==> src/rtl/statistics_pkg.sv <==
// Shared opcode constants and instruction-class type for the retired-instruction statistics block.
package statistics_pkg;

    localparam logic [5:0] OP_RTYPE = 6'b000000;
    localparam logic [5:0] OP_J     = 6'b000010;
    localparam logic [5:0] OP_JAL   = 6'b000011;
    localparam logic [5:0] OP_BEQ   = 6'b000100;
    localparam logic [5:0] OP_BNE   = 6'b000101;
    localparam logic [5:0] OP_ADDI  = 6'b001000;
    localparam logic [5:0] OP_ADDIU = 6'b001001;
    localparam logic [5:0] OP_SLTI  = 6'b001010;
    localparam logic [5:0] OP_SLTIU = 6'b001011;
    localparam logic [5:0] OP_ANDI  = 6'b001100;
    localparam logic [5:0] OP_ORI   = 6'b001101;
    localparam logic [5:0] OP_XORI  = 6'b001110;
    localparam logic [5:0] OP_LUI   = 6'b001111;
    localparam logic [5:0] OP_LW    = 6'b100011;
    localparam logic [5:0] OP_SW    = 6'b101011;

    typedef enum logic [1:0] {
        CLS_NONE = 2'd0,
        CLS_R    = 2'd1,
        CLS_I    = 2'd2,
        CLS_J    = 2'd3
    } cls_t;

endpackage

==> src/rtl/statistics_op_classifier.sv <==
// Maps a MIPS opcode field to its instruction class.
// Latency: purely combinational. Backpressure: none.
// Opcodes outside the supported set classify as CLS_NONE.
module statistics_op_classifier
    import statistics_pkg::*;
(
    input  logic [5:0] op_i,
    output cls_t       cls_o
);

    always_comb begin
        cls_o = CLS_NONE;
        case (op_i)
            OP_RTYPE:                   cls_o = CLS_R;
            OP_J, OP_JAL:               cls_o = CLS_J;
            OP_BEQ, OP_BNE, OP_ADDI, OP_ADDIU,
            OP_SLTI, OP_SLTIU, OP_ANDI, OP_ORI,
            OP_XORI, OP_LUI, OP_LW, OP_SW: cls_o = CLS_I;
            default:                    cls_o = CLS_NONE;
        endcase
    end

endmodule

==> src/rtl/statistics.sv <==
// Counts retired R/I/J-type instructions and elapsed cycles; outputs registered, 1-edge latency.
// Backpressure: none, one op sampled every edge. Define STATISTICS_SATURATE_EN to saturate counters instead of wrapping.
module statistics
    import statistics_pkg::*;
#(
    parameter int CNT_W = 11
) (
    input  logic             clk,
    input  logic             reset,
    input  logic [5:0]       op,
    output logic [CNT_W-1:0] i,
    output logic [CNT_W-1:0] r,
    output logic [CNT_W-1:0] j,
    output logic [CNT_W-1:0] cnt_clk
);

    cls_t             cls;
    logic [CNT_W-1:0] i_q, r_q, j_q, clk_q;
    logic [CNT_W-1:0] i_d, r_d, j_d, clk_d;

    function automatic logic [CNT_W-1:0] bump(input logic [CNT_W-1:0] v, input logic en);
`ifdef STATISTICS_SATURATE_EN
        return (en && (v != '1)) ? v + 1'b1 : v;
`else
        return en ? v + 1'b1 : v;
`endif
    endfunction

    statistics_op_classifier u_classifier (
        .op_i  (op),
        .cls_o (cls)
    );

    always_comb begin
        i_d   = bump(i_q, cls == CLS_I);
        r_d   = bump(r_q, cls == CLS_R);
        j_d   = bump(j_q, cls == CLS_J);
        clk_d = bump(clk_q, 1'b1);
    end

    always_ff @(posedge clk or negedge reset) begin
        if (!reset) begin
            i_q   <= '0;
            r_q   <= '0;
            j_q   <= '0;
            clk_q <= '0;
        end else begin
            i_q   <= i_d;
            r_q   <= r_d;
            j_q   <= j_d;
            clk_q <= clk_d;
        end
    end

    assign i       = i_q;
    assign r       = r_q;
    assign j       = j_q;
    assign cnt_clk = clk_q;

endmodule

==> config.mk <==
export PLATFORM = asap7
export DESIGN_NAME = statistics
export DESIGN_NICKNAME = d
export VERILOG_FILES = /design/src/rtl/statistics_pkg.sv /design/src/rtl/statistics_op_classifier.sv /design/src/rtl/statistics.sv
export SDC_FILE = /design/constraint.sdc
export NUM_CORES = 1
export LEC_CHECK = 0
export BUFFER_PORTS_ARGS = -buffer_cell BUFx2_ASAP7_75t_R
export CELL_PAD_IN_SITES_DETAIL_PLACEMENT = 1
export CELL_PAD_IN_SITES_GLOBAL_PLACEMENT = 1
export CORE_ASPECT_RATIO = 1.75
export CORE_UTILIZATION = 30
export CORNER = BC
export DETAILED_ROUTE_END_ITERATION = 12
export PLACE_DENSITY = 0.71
export SLEW_MARGIN = 20
export SYNTH_ARGS = -nofsm -noshare
export SYNTH_HDL_FRONTEND = slang
export SYNTH_SLANG_ARGS = --single-unit
==> constraint.sdc <==
# times in ps, capacitances in fF
create_clock -name clk -period 280 [get_ports clk]
set_clock_uncertainty 10 [all_clocks]
set_input_delay 14 -clock clk [delete_from_list [all_inputs] [get_ports clk]]
set_output_delay 14 -clock clk [all_outputs]
set_load 2 [all_outputs]
==> results of run 1 <==
## worst max-delay path, stage by stage (launching register included)
cell         delay, ps
DFFASRHQNx1         53
OR4x1               30
OR4x2               37
OR4x2               38
OR4x1               32
XNOR2x1             10
## report_power, final
group	switching, mW	total, mW	leakage (nW)	internal [mW]
Sequential	0.0451	0.274	4.92	0.229
Clock	0.0734	0.145	0.652	0.0716
Combinational	0.0798	0.169	14.6	0.0896
## metrics by stage
step	instances	util [%]	setup slack (ps)	area (um^2)	hold slack, ps
after floorplan	229	-	65.3	32.2	-12.9
after global placement	375	39.4	60.0	38.7	31.9
after detailed placement	375	39.4	58.0	38.7	32.0
after CTS	386	40.6	55.7	39.8	0.920
after global routing	386	40.6	51.3	39.8	1.91
final	386	40.6	56.4	39.8	-1.55
## logic make-up after synthesis
kind of cell	synth area share, %
XOR/XNOR	16.5
other	0.144
AND/OR/NAND/NOR	16.3
AO/OA/AOI/OAI	5.24
flip-flops	55.0
buffers and inverters	6.73
## state kept, by name, summed over array words and instances (netlist names)
name	count
cnt_clk	11
j	11
i	11
r	11
## cell usage after synthesis (all sizes together)
cell        n  share of area, %
AND2       12               3.5
AO21        1              0.29
AOI21       1              0.38
BUF         1              0.24
DFFASRHQN  44                55
INV        45               6.5
NAND2       1              0.29
NOR2        1              0.29
OA21        1              0.34
OAI21      11               4.2
OR2         4               1.3
OR3        13               4.1
OR4        13               4.6
OR5         6               2.3
TIEHI       1              0.14
XNOR2      30                16
XOR2        1              0.53
## final timing paths
kind	cells after the start	slack (ps)	to
setup / recovery	5	56	r[10]
hold / removal	2	-2	cnt_clk[4]
setup reg to reg	5	56	r[10]
hold reg to reg	0	31	cnt_clk[0]
max in group asynchronous	2	235	r[1]
min in group clk	4	6	r[4]
## final cells by class
cell class / count / area, um^2
repair buffers: 55 / 4.01
inverters: 45 / 1.97
clock buffers: 7 / 0.816
flip-flops and latches: 44 / 16.7
tie cells: 44 / 1.92
well taps: 96 / 2.80
fillers: 618 / 58.2
multi-input cells: 95 / 11.6
## layer usage
metal,up-vias,wire length [um]
M1,738,-
M2,1047,191
M3,91,296
M4,30,45
M5,0,21
M6,0,0
M7,-,0
==> reports/metrics.csv, run 1 <==
metric,value,unit
outcome,"finished, violations left",
violations,negative hold slack,
finalSetupViolations,0,
first_iter_violations,14,
clk_latency,42,ps
htree_levels,2,
tightest_slew,140,ps
postCtsHoldBufs,4,
clock_tree.root_cell,BUFx4,
total_power,0.588,mW
synthesis.area,30.3,um^2
crit_path_max_fanout,4,
syn_inst,186,
drive_above_1_share,39.3,%
worstPathArrival,243,ps
die_x,9.60,um
clock-sinks,44,
cts_setup_buffers,0,
timing.hold.ws,-1.55,ps
drc,0,
cap_viol_max_count,0,
fin_crit,224,ps
core-area,98.0,um^2
cts_tree,built,
hold_viol_final,4,
synth_warnings,1,
gp_congestion,0.505,
cp-startpoint,r[2],
grt_use_total,5.08,%
critical_path_required,299,ps
cts-resized-gates,0,
layout_commonest_cell,BUFx2,
grt.m2_usage,9.69,%
clk_path_buf_depth,2,
grt_pass1_vias,2002,
grt_use_m4,2.17,%
start_kind,register,
leakagePower,20.1,nW
vias_per_cell,4.94,
fin_setup_tns,0,ps
timing.final.crit_share,79.9,%
grt_pass1_wl,930,um
die_h,15.3,um
start_util,31.0,%
cp-end-kind,register,
grt_max_degree,45,
rsz0062_at_grt,false,
clk_pin_slew_worst_paths,18,ps
n_antenna_cell,0,
place_hpwl,434,um
syn_area_per_cell,0.163,um^2
ios,52,
use_m3,10.9,%
fin_nets,298,
area_growth,31.1,%
fp-row-count,48,
fmax,4.47,GHz
numCtsBuffers,5,
first_pass_iters,3,
hold_path.class,in2async,
die_area,147,um^2
ant_nets,0,
layout_common_cells,"BUFx2 (56), INVx1 (45), DFFASRHQNx1 (44), TIEHIx1 (44), XNOR2x2 (27)",
numPortBuffers,51,
synth-seq-cells,44,
grt-ovfl-total,0,
vias,1906,
ys_types,22,
slew_headroom,56.1,%
p_per_area,14800,mW/mm^2
routedWlPerCell,1.44,um
worstSetupPathType,reg2reg,
seq_area_frac_synth,55.0,%
ir_drop,3.92,mV
grt.busiest_layer,M3,
slew_viol_final,0,
wirelength,555,um
r2r_start,r[2],
No activity file was read; power rests on OpenSTA's default activity.
==> inputs of run 2 (changes only) <==
- ABC_AREA: unset -> 1
- clock period: 280 -> 220 ps (I/O delays scaled with it)
==> reports/metrics.csv, run 2 <==
metric,value,unit,change
grt_max_degree,29,,was 45
drc,0,,unchanged
clk_latency,43,ps,was 42 ps
synthFlopType,DFFASRHQNx1,,unchanged
yosys-top-cells-area,"DFFASRHQNx1 (42%), XOR2x2 (8.8%), NOR2x1 (8.7%)",,"was DFFASRHQNx1 (55%), XNOR2x2 (14%), INVx1 (6.5%)"
synth-seq-cells,44,,unchanged
vias,2476,,was 1906
outcome,"complete, no violations",,"was finished, violations left"
core-area,131,um^2,was 98.0 um^2
seq_area_frac_synth,41.6,%,was 55.0%
fmax,4.99,GHz,was 4.47 GHz
ys_types,22,,unchanged
post-route-worst-setup-slack,19.7,ps,was 56.4 ps
n_antenna_cell,0,,unchanged
finalSetupViolations,0,,unchanged
hold_path.class,in2async,,unchanged
dpl.cell_count,487,,was 375
slew_headroom,64.7,%,was 56.1%
clock-sinks,44,,unchanged
dp_slack,22.9,ps,was 58.0 ps
p_switching,0.359,mW,was 0.198 mW
synth_top_area_share,41.6,%,was 55.0%
yosys-top-cells-count,"INVx1 (53), DFFASRHQNx1 (44), NOR2x1 (40)",,"was INVx1 (45), DFFASRHQNx1 (44), XNOR2x2 (27)"
clk_pin_slew_worst_paths,21,ps,was 18 ps
netlist.top_cell.by_area,DFFASRHQNx1,,unchanged
grt-ovfl-total,0,,unchanged
tightest_slew,113,ps,was 140 ps
grt_use_total,5.01,%,was 5.08%
fin_crit,200,ps,was 224 ps
numCtsBuffers,5,,unchanged
rsz0062_at_grt,false,,unchanged
r2r_start,i[1],,was r[2]
layoutNonFillerInstCount,500,,was 386
ios,52,,unchanged
slew_viol_final,0,,unchanged
wirelength,689,um,was 555 um
critical_path_required,240,ps,was 299 ps
power_frac_clock,21.4,%,was 24.6%
ir_drop,4.90,mV,was 3.92 mV
pwr-share-comb,39.7,%,was 28.8%
start_kind,register,,unchanged
area_growth,24.1,%,was 31.1%
layout_commonest_cell,BUFx2,,unchanged
cap_viol_max_count,0,,unchanged
ant_nets,0,,unchanged
first_pass_iters,2,,was 3
syn_area_per_cell,0.142,um^2,was 0.163 um^2
die_x,10.7,um,was 9.60 um
synth_warnings,1,,unchanged
place_hpwl,548,um,was 434 um
fp-row-count,56,,was 48
async_flop_share,100,%,unchanged
die_area,186,um^2,was 147 um^2
p_seq_share,38.8,%,was 46.5%
p_per_area,17800,mW/mm^2,was 14800 mW/mm^2
cp-end-kind,register,,unchanged
start_util,30.5,%,was 31.0%
fin_setup_tns,0,ps,unchanged
vias_per_cell,4.95,,was 4.94
grt_pass1_wl,1190,um,was 930 um
yosysMostFrequentCell,INVx1,,unchanged
leakagePower,24.9,nW,was 20.1 nW
drive_above_1_share,32.2,%,was 39.3%
dpl_cell_area,48.6,um^2,was 38.7 um^2
cts-resized-gates,0,,unchanged
die_h,17.3,um,was 15.3 um
swShare,40.5,%,was 33.7%
worstSetupPathType,reg2reg,,unchanged
hold_viol_final,0,,was 4
first_iter_violations,23,,was 14
synthesis.area,40.1,um^2,was 30.3 um^2
final_cell_area,49.8,um^2,was 39.8 um^2
gp_congestion,0.506,,was 0.505
syn_inst,283,,was 186
cts_tree,built,,unchanged
htree_levels,2,,unchanged
crit_path_max_fanout,5,,was 4
fin_nets,395,,was 298
worstPathArrival,220,ps,was 243 ps
numPortBuffers,51,,unchanged
timing.final.crit_share,91.0,%,was 79.9%
cp-startpoint,i[1],,was r[2]
layout_common_cells,"BUFx2 (56), INVx1 (53), DFFASRHQNx1 (44), TIEHIx1 (44), NOR2x1 (40)",,"was BUFx2 (56), INVx1 (45), DFFASRHQNx1 (44), TIEHIx1 (44), XNOR2x2 (27)"
clk_path_buf_depth,2,,unchanged
routedWlPerCell,1.38,um,was 1.44 um
grt_pass1_vias,2570,,was 2002
clock_tree.root_cell,BUFx4,,unchanged
p_int,0.526,mW,was 0.390 mW
## run 2: changes by cell type in the layout (fill, tap and decap cells not counted), moves of 9 or more
cell | before | now
NOR2x2 | 0 | 14
OR4x1 | 9 | 0
AOI21x1 | 1 | 19
XOR2x2 | 1 | 22
NOR2x1 | 1 | 40
NAND2x1 | 1 | 34
OR3x1 | 10 | 0
XNOR2x2 | 27 | 1
## run 2: power by group through the flow
stage / registers, mW / clock network [mW] / logic (mW)
finish: 0.344 / 0.190 / 0.352
global route: 0.349 / 0.203 / 0.370
CTS: 0.345 / 0.195 / 0.357
detailed placement: 0.352 / 0 / 0.353
global placement: 0.350 / 0 / 0.352
floorplan: 0.346 / 0 / 0.270
## run 2: cell type report
| type | count | area [um^2] |
|---|---|---|
| repair buffers | 56 | 4.08 |
| flip-flops and latches | 44 | 16.7 |
| tie cells | 44 | 1.92 |
| well taps | 112 | 3.27 |
| multi-input cells | 179 | 20.4 |
| clock inverters | 2 | 0.175 |
| fillers | 807 | 81.7 |
| inverters | 57 | 2.61 |
| clock buffers | 6 | 0.685 |
## run 2: cell families after synthesis
kind of cell	share of synthesized area, %
buf+inv	7.53
flops	41.6
xor+xnor	9.20
simple gates	31.1
compound gates	10.4
other cells	0.109
## run 2: metrics by stage
stage / hold WS [ps] / utilization [%] / total power [mW]
floorplan: -15.9 / - / 0.616
global placement: 29.4 / 36.9 / 0.702
detailed placement: 29.8 / 36.9 / 0.706
CTS: 2.76 / 37.9 / 0.897
global route: 6.46 / 37.9 / 0.922
finish: 2.70 / 37.9 / 0.885
## run 2: metal layers
layer	track usage, %	wire length, um	vias up
M7	0	0	-
M6	0	0	0
M5	2.14	32	0
M4	1.43	38	32
M3	11.2	384	75
M2	9.48	233	1368
M1	-	-	1001
## run 2: repair_timing
action                    CTS  global route
setup buffers               0             0
hold buffers                5             0
hold endpoints to repair   45             0
## run 2: path summary, 6_finish.rpt
check	to	slack, ps	depth (start not counted)
worst max-delay path	i[8]	20	6
worst min-delay path	cnt_clk[6]	3	4
worst max register to register	i[8]	20	6
worst min register to register	j[9]	29	1
max in group asynchronous	j[9]	135	5
min in group clk	i[1]	12	6
## run 2: worst max-delay path, stage by stage, from the launching register on
cell,delay (ps)
DFFASRHQNx1,56
NOR2x1,24
NAND2x1,32
NOR2x1,19
AND2x2,21
AND2x2,16
NOR2x2,7
==> inputs of run 3 (changes only) <==
- BUFFER_PORTS_ARGS: -buffer_cell BUFx2_ASAP7_75t_R -> -buffer_cell BUFx3_ASAP7_75t_R
==> reports/metrics.csv, run 3 (synthesized netlist as in run 2, its figures left out) <==
metric,value,unit,change
outcome,"complete, no violations",,unchanged
routedWlPerCell,1.40,um,was 1.38 um
cap_viol_max_count,0,,unchanged
layout_commonest_cell,INVx1,,was BUFx2
worstPathArrival,221,ps,was 220 ps
post-route-worst-setup-slack,19.4,ps,was 19.7 ps
die_area,186,um^2,unchanged
m3WireLength,398,um,was 384 um
hold_path.class,in2async,,unchanged
grt-ovfl-total,0,,unchanged
clk_latency,43,ps,about the same
timing.final.crit_share,91.2,%,was 91.0%
fp-row-count,56,,unchanged
p_switching,0.363,mW,was 0.359 mW
r2r_cells,6,,unchanged
grt_pass1_vias,2633,,was 2570
die_h,17.3,um,unchanged
slew_viol_final,0,,unchanged
fin_setup_tns,0,ps,unchanged
gp_congestion,0.509,,was 0.506
rsz0062_at_grt,false,,unchanged
rrSetupSlack,19,ps,was 20 ps
wirelength,697,um,was 689 um
ios,52,,unchanged
grt_pass1_wl,1190,um,about the same
critical_path_required,240,ps,about the same
first_iter_violations,20,,was 23
vias_per_cell,5.01,,was 4.95
core-area,131,um^2,unchanged
ant_nets,0,,unchanged
htree_levels,2,,unchanged
layout_common_cells,"INVx1 (53), BUFx3 (51), DFFASRHQNx1 (44), TIEHIx1 (44), NOR2x1 (40)",,"was BUFx2 (56), INVx1 (53), DFFASRHQNx1 (44), TIEHIx1 (44), NOR2x1 (40)"
clk_pin_slew_worst_paths,21,ps,about the same
p_int,0.545,mW,was 0.526 mW
swShare,40.0,%,was 40.5%
fmax,4.98,GHz,was 4.99 GHz
ir_drop,4.58,mV,was 4.90 mV
die_x,10.7,um,unchanged
drc,0,,unchanged
numCtsBuffers,5,,unchanged
worstSetupPathType,reg2reg,,unchanged
clk_path_buf_depth,2,,unchanged
leakagePower,26.4,nW,was 24.9 nW
rr_endpoint,i[8],,unchanged
start_kind,register,,unchanged
path_cells,NOR2x1 -> NAND2x1 -> NOR2x1 -> AND2x2 -> AND2x2 -> NOR2x2,,unchanged
fin_crit,201,ps,was 200 ps
cp-end-kind,register,,unchanged
fin_nets,393,,was 395
hold_viol_final,0,,unchanged
area_growth,25.6,%,was 24.1%
place_hpwl,562,um,was 548 um
first_pass_iters,3,,was 2
dp_slack,22.5,ps,was 22.9 ps
critPathMaxStageDelay,56,ps,about the same
clock-sinks,44,,unchanged
finalSetupViolations,0,,unchanged
start_util,30.5,%,unchanged
power_frac_clock,21.1,%,was 21.4%
crit_path_max_fanout,5,,unchanged
clock_tree.root_cell,BUFx4,,unchanged
slew_headroom,53.0,%,was 64.7%
p_seq_share,37.8,%,was 38.8%
r2r_start,i[1],,unchanged
n_antenna_cell,0,,unchanged
numPortBuffers,51,,unchanged
grt_use_total,5.00,%,was 5.01%
crit_slowest_cell,DFFASRHQNx1,,unchanged
cts-resized-gates,0,,unchanged
wl_m4,41,um,was 38 um
cts_tree,built,,unchanged
wl_m2,226,um,was 233 um
pwr-share-comb,41.0,%,was 39.7%
vias,2494,,was 2476
fillers,843,,was 807
p_per_area,18000,mW/mm^2,was 17800 mW/mm^2
grt_max_degree,45,,was 29
drive_above_1_share,31.9,%,was 32.2%
tightest_slew,150,ps,was 113 ps
run 3: area by class of cell:
| cell class | instances | area (um^2) | area share, % |
|---|---|---|---|
| multi-input combinational | 179 | 20.4 | 40.4 |
| sequential | 44 | 16.7 | 33.1 |
| timing repair buffer | 54 | 4.68 | 9.29 |
| tap | 112 | 3.27 | 6.48 |
| inverter | 57 | 2.61 | 5.18 |
| tie | 44 | 1.92 | 3.82 |
| clock buffer | 6 | 0.685 | 1.36 |
| clock inverter | 2 | 0.175 | 0.347 |
run 3: worst max-delay path, delay by kind of cell (launching register included):
family	cells	cell delay, ps
DFF	1	56
and+or+nand+nor	6	120
run 3: per-stage QoR:
| stage | std cells | util, % | cell area, um^2 | hold slack (ps) | total power [mW] |
|---|---|---|---|---|---|
| floorplan | 326 | - | 42.0 | -15.9 | 0.616 |
| global placement | 487 | 37.5 | 49.3 | 19.9 | 0.723 |
| detailed placement | 487 | 37.5 | 49.3 | 20.1 | 0.728 |
| CTS | 498 | 38.3 | 50.4 | 7.97 | 0.919 |
| global route | 498 | 38.3 | 50.4 | 8.31 | 0.944 |
| finish | 498 | 38.3 | 50.4 | 5.51 | 0.908 |
run 3: per-layer routing:
metal / part of all wire [%] / up-vias / GRT usage (%)
M3: 57 / 85 / 11.5
M7: 0 / - / 0
M5: 4.3 / 0 / 2.28
M4: 5.9 / 32 / 1.40
M1: - / 997 / -
M2: 32 / 1380 / 8.88
M6: 0 / 0 / 0
run 3: power groups by stage:
stage / Clock (mW) / Sequential [mW] / Combinational [mW]
floorplan: 0 / 0.346 / 0.270
global placement: 0 / 0.350 / 0.373
detailed placement: 0 / 0.352 / 0.376
CTS: 0.195 / 0.345 / 0.379
global route: 0.203 / 0.349 / 0.392
finish: 0.192 / 0.343 / 0.373
run 3: worst max path at each step:
stage	start	to	slack, ps	cells past startpoint
6_report	i[1]	i[8]	19	6
5_1_grt	i[1]	i[8]	12	6
4_1_cts	i[1]	i[8]	18	6
3_5_place_dp	i[1]	i[8]	23	6
3_3_place_gp	i[1]	i[8]	26	6
2_1_floorplan	i[1]	i[8]	33	6
run 3: timing repair:
action / 4_1_cts / 5_1_grt
endpoints found under the hold margin: 46 / 0
setup buffers: 0 / 0
endpoints found under the setup margin: 0 / 0
hold buffers: 3 / 0
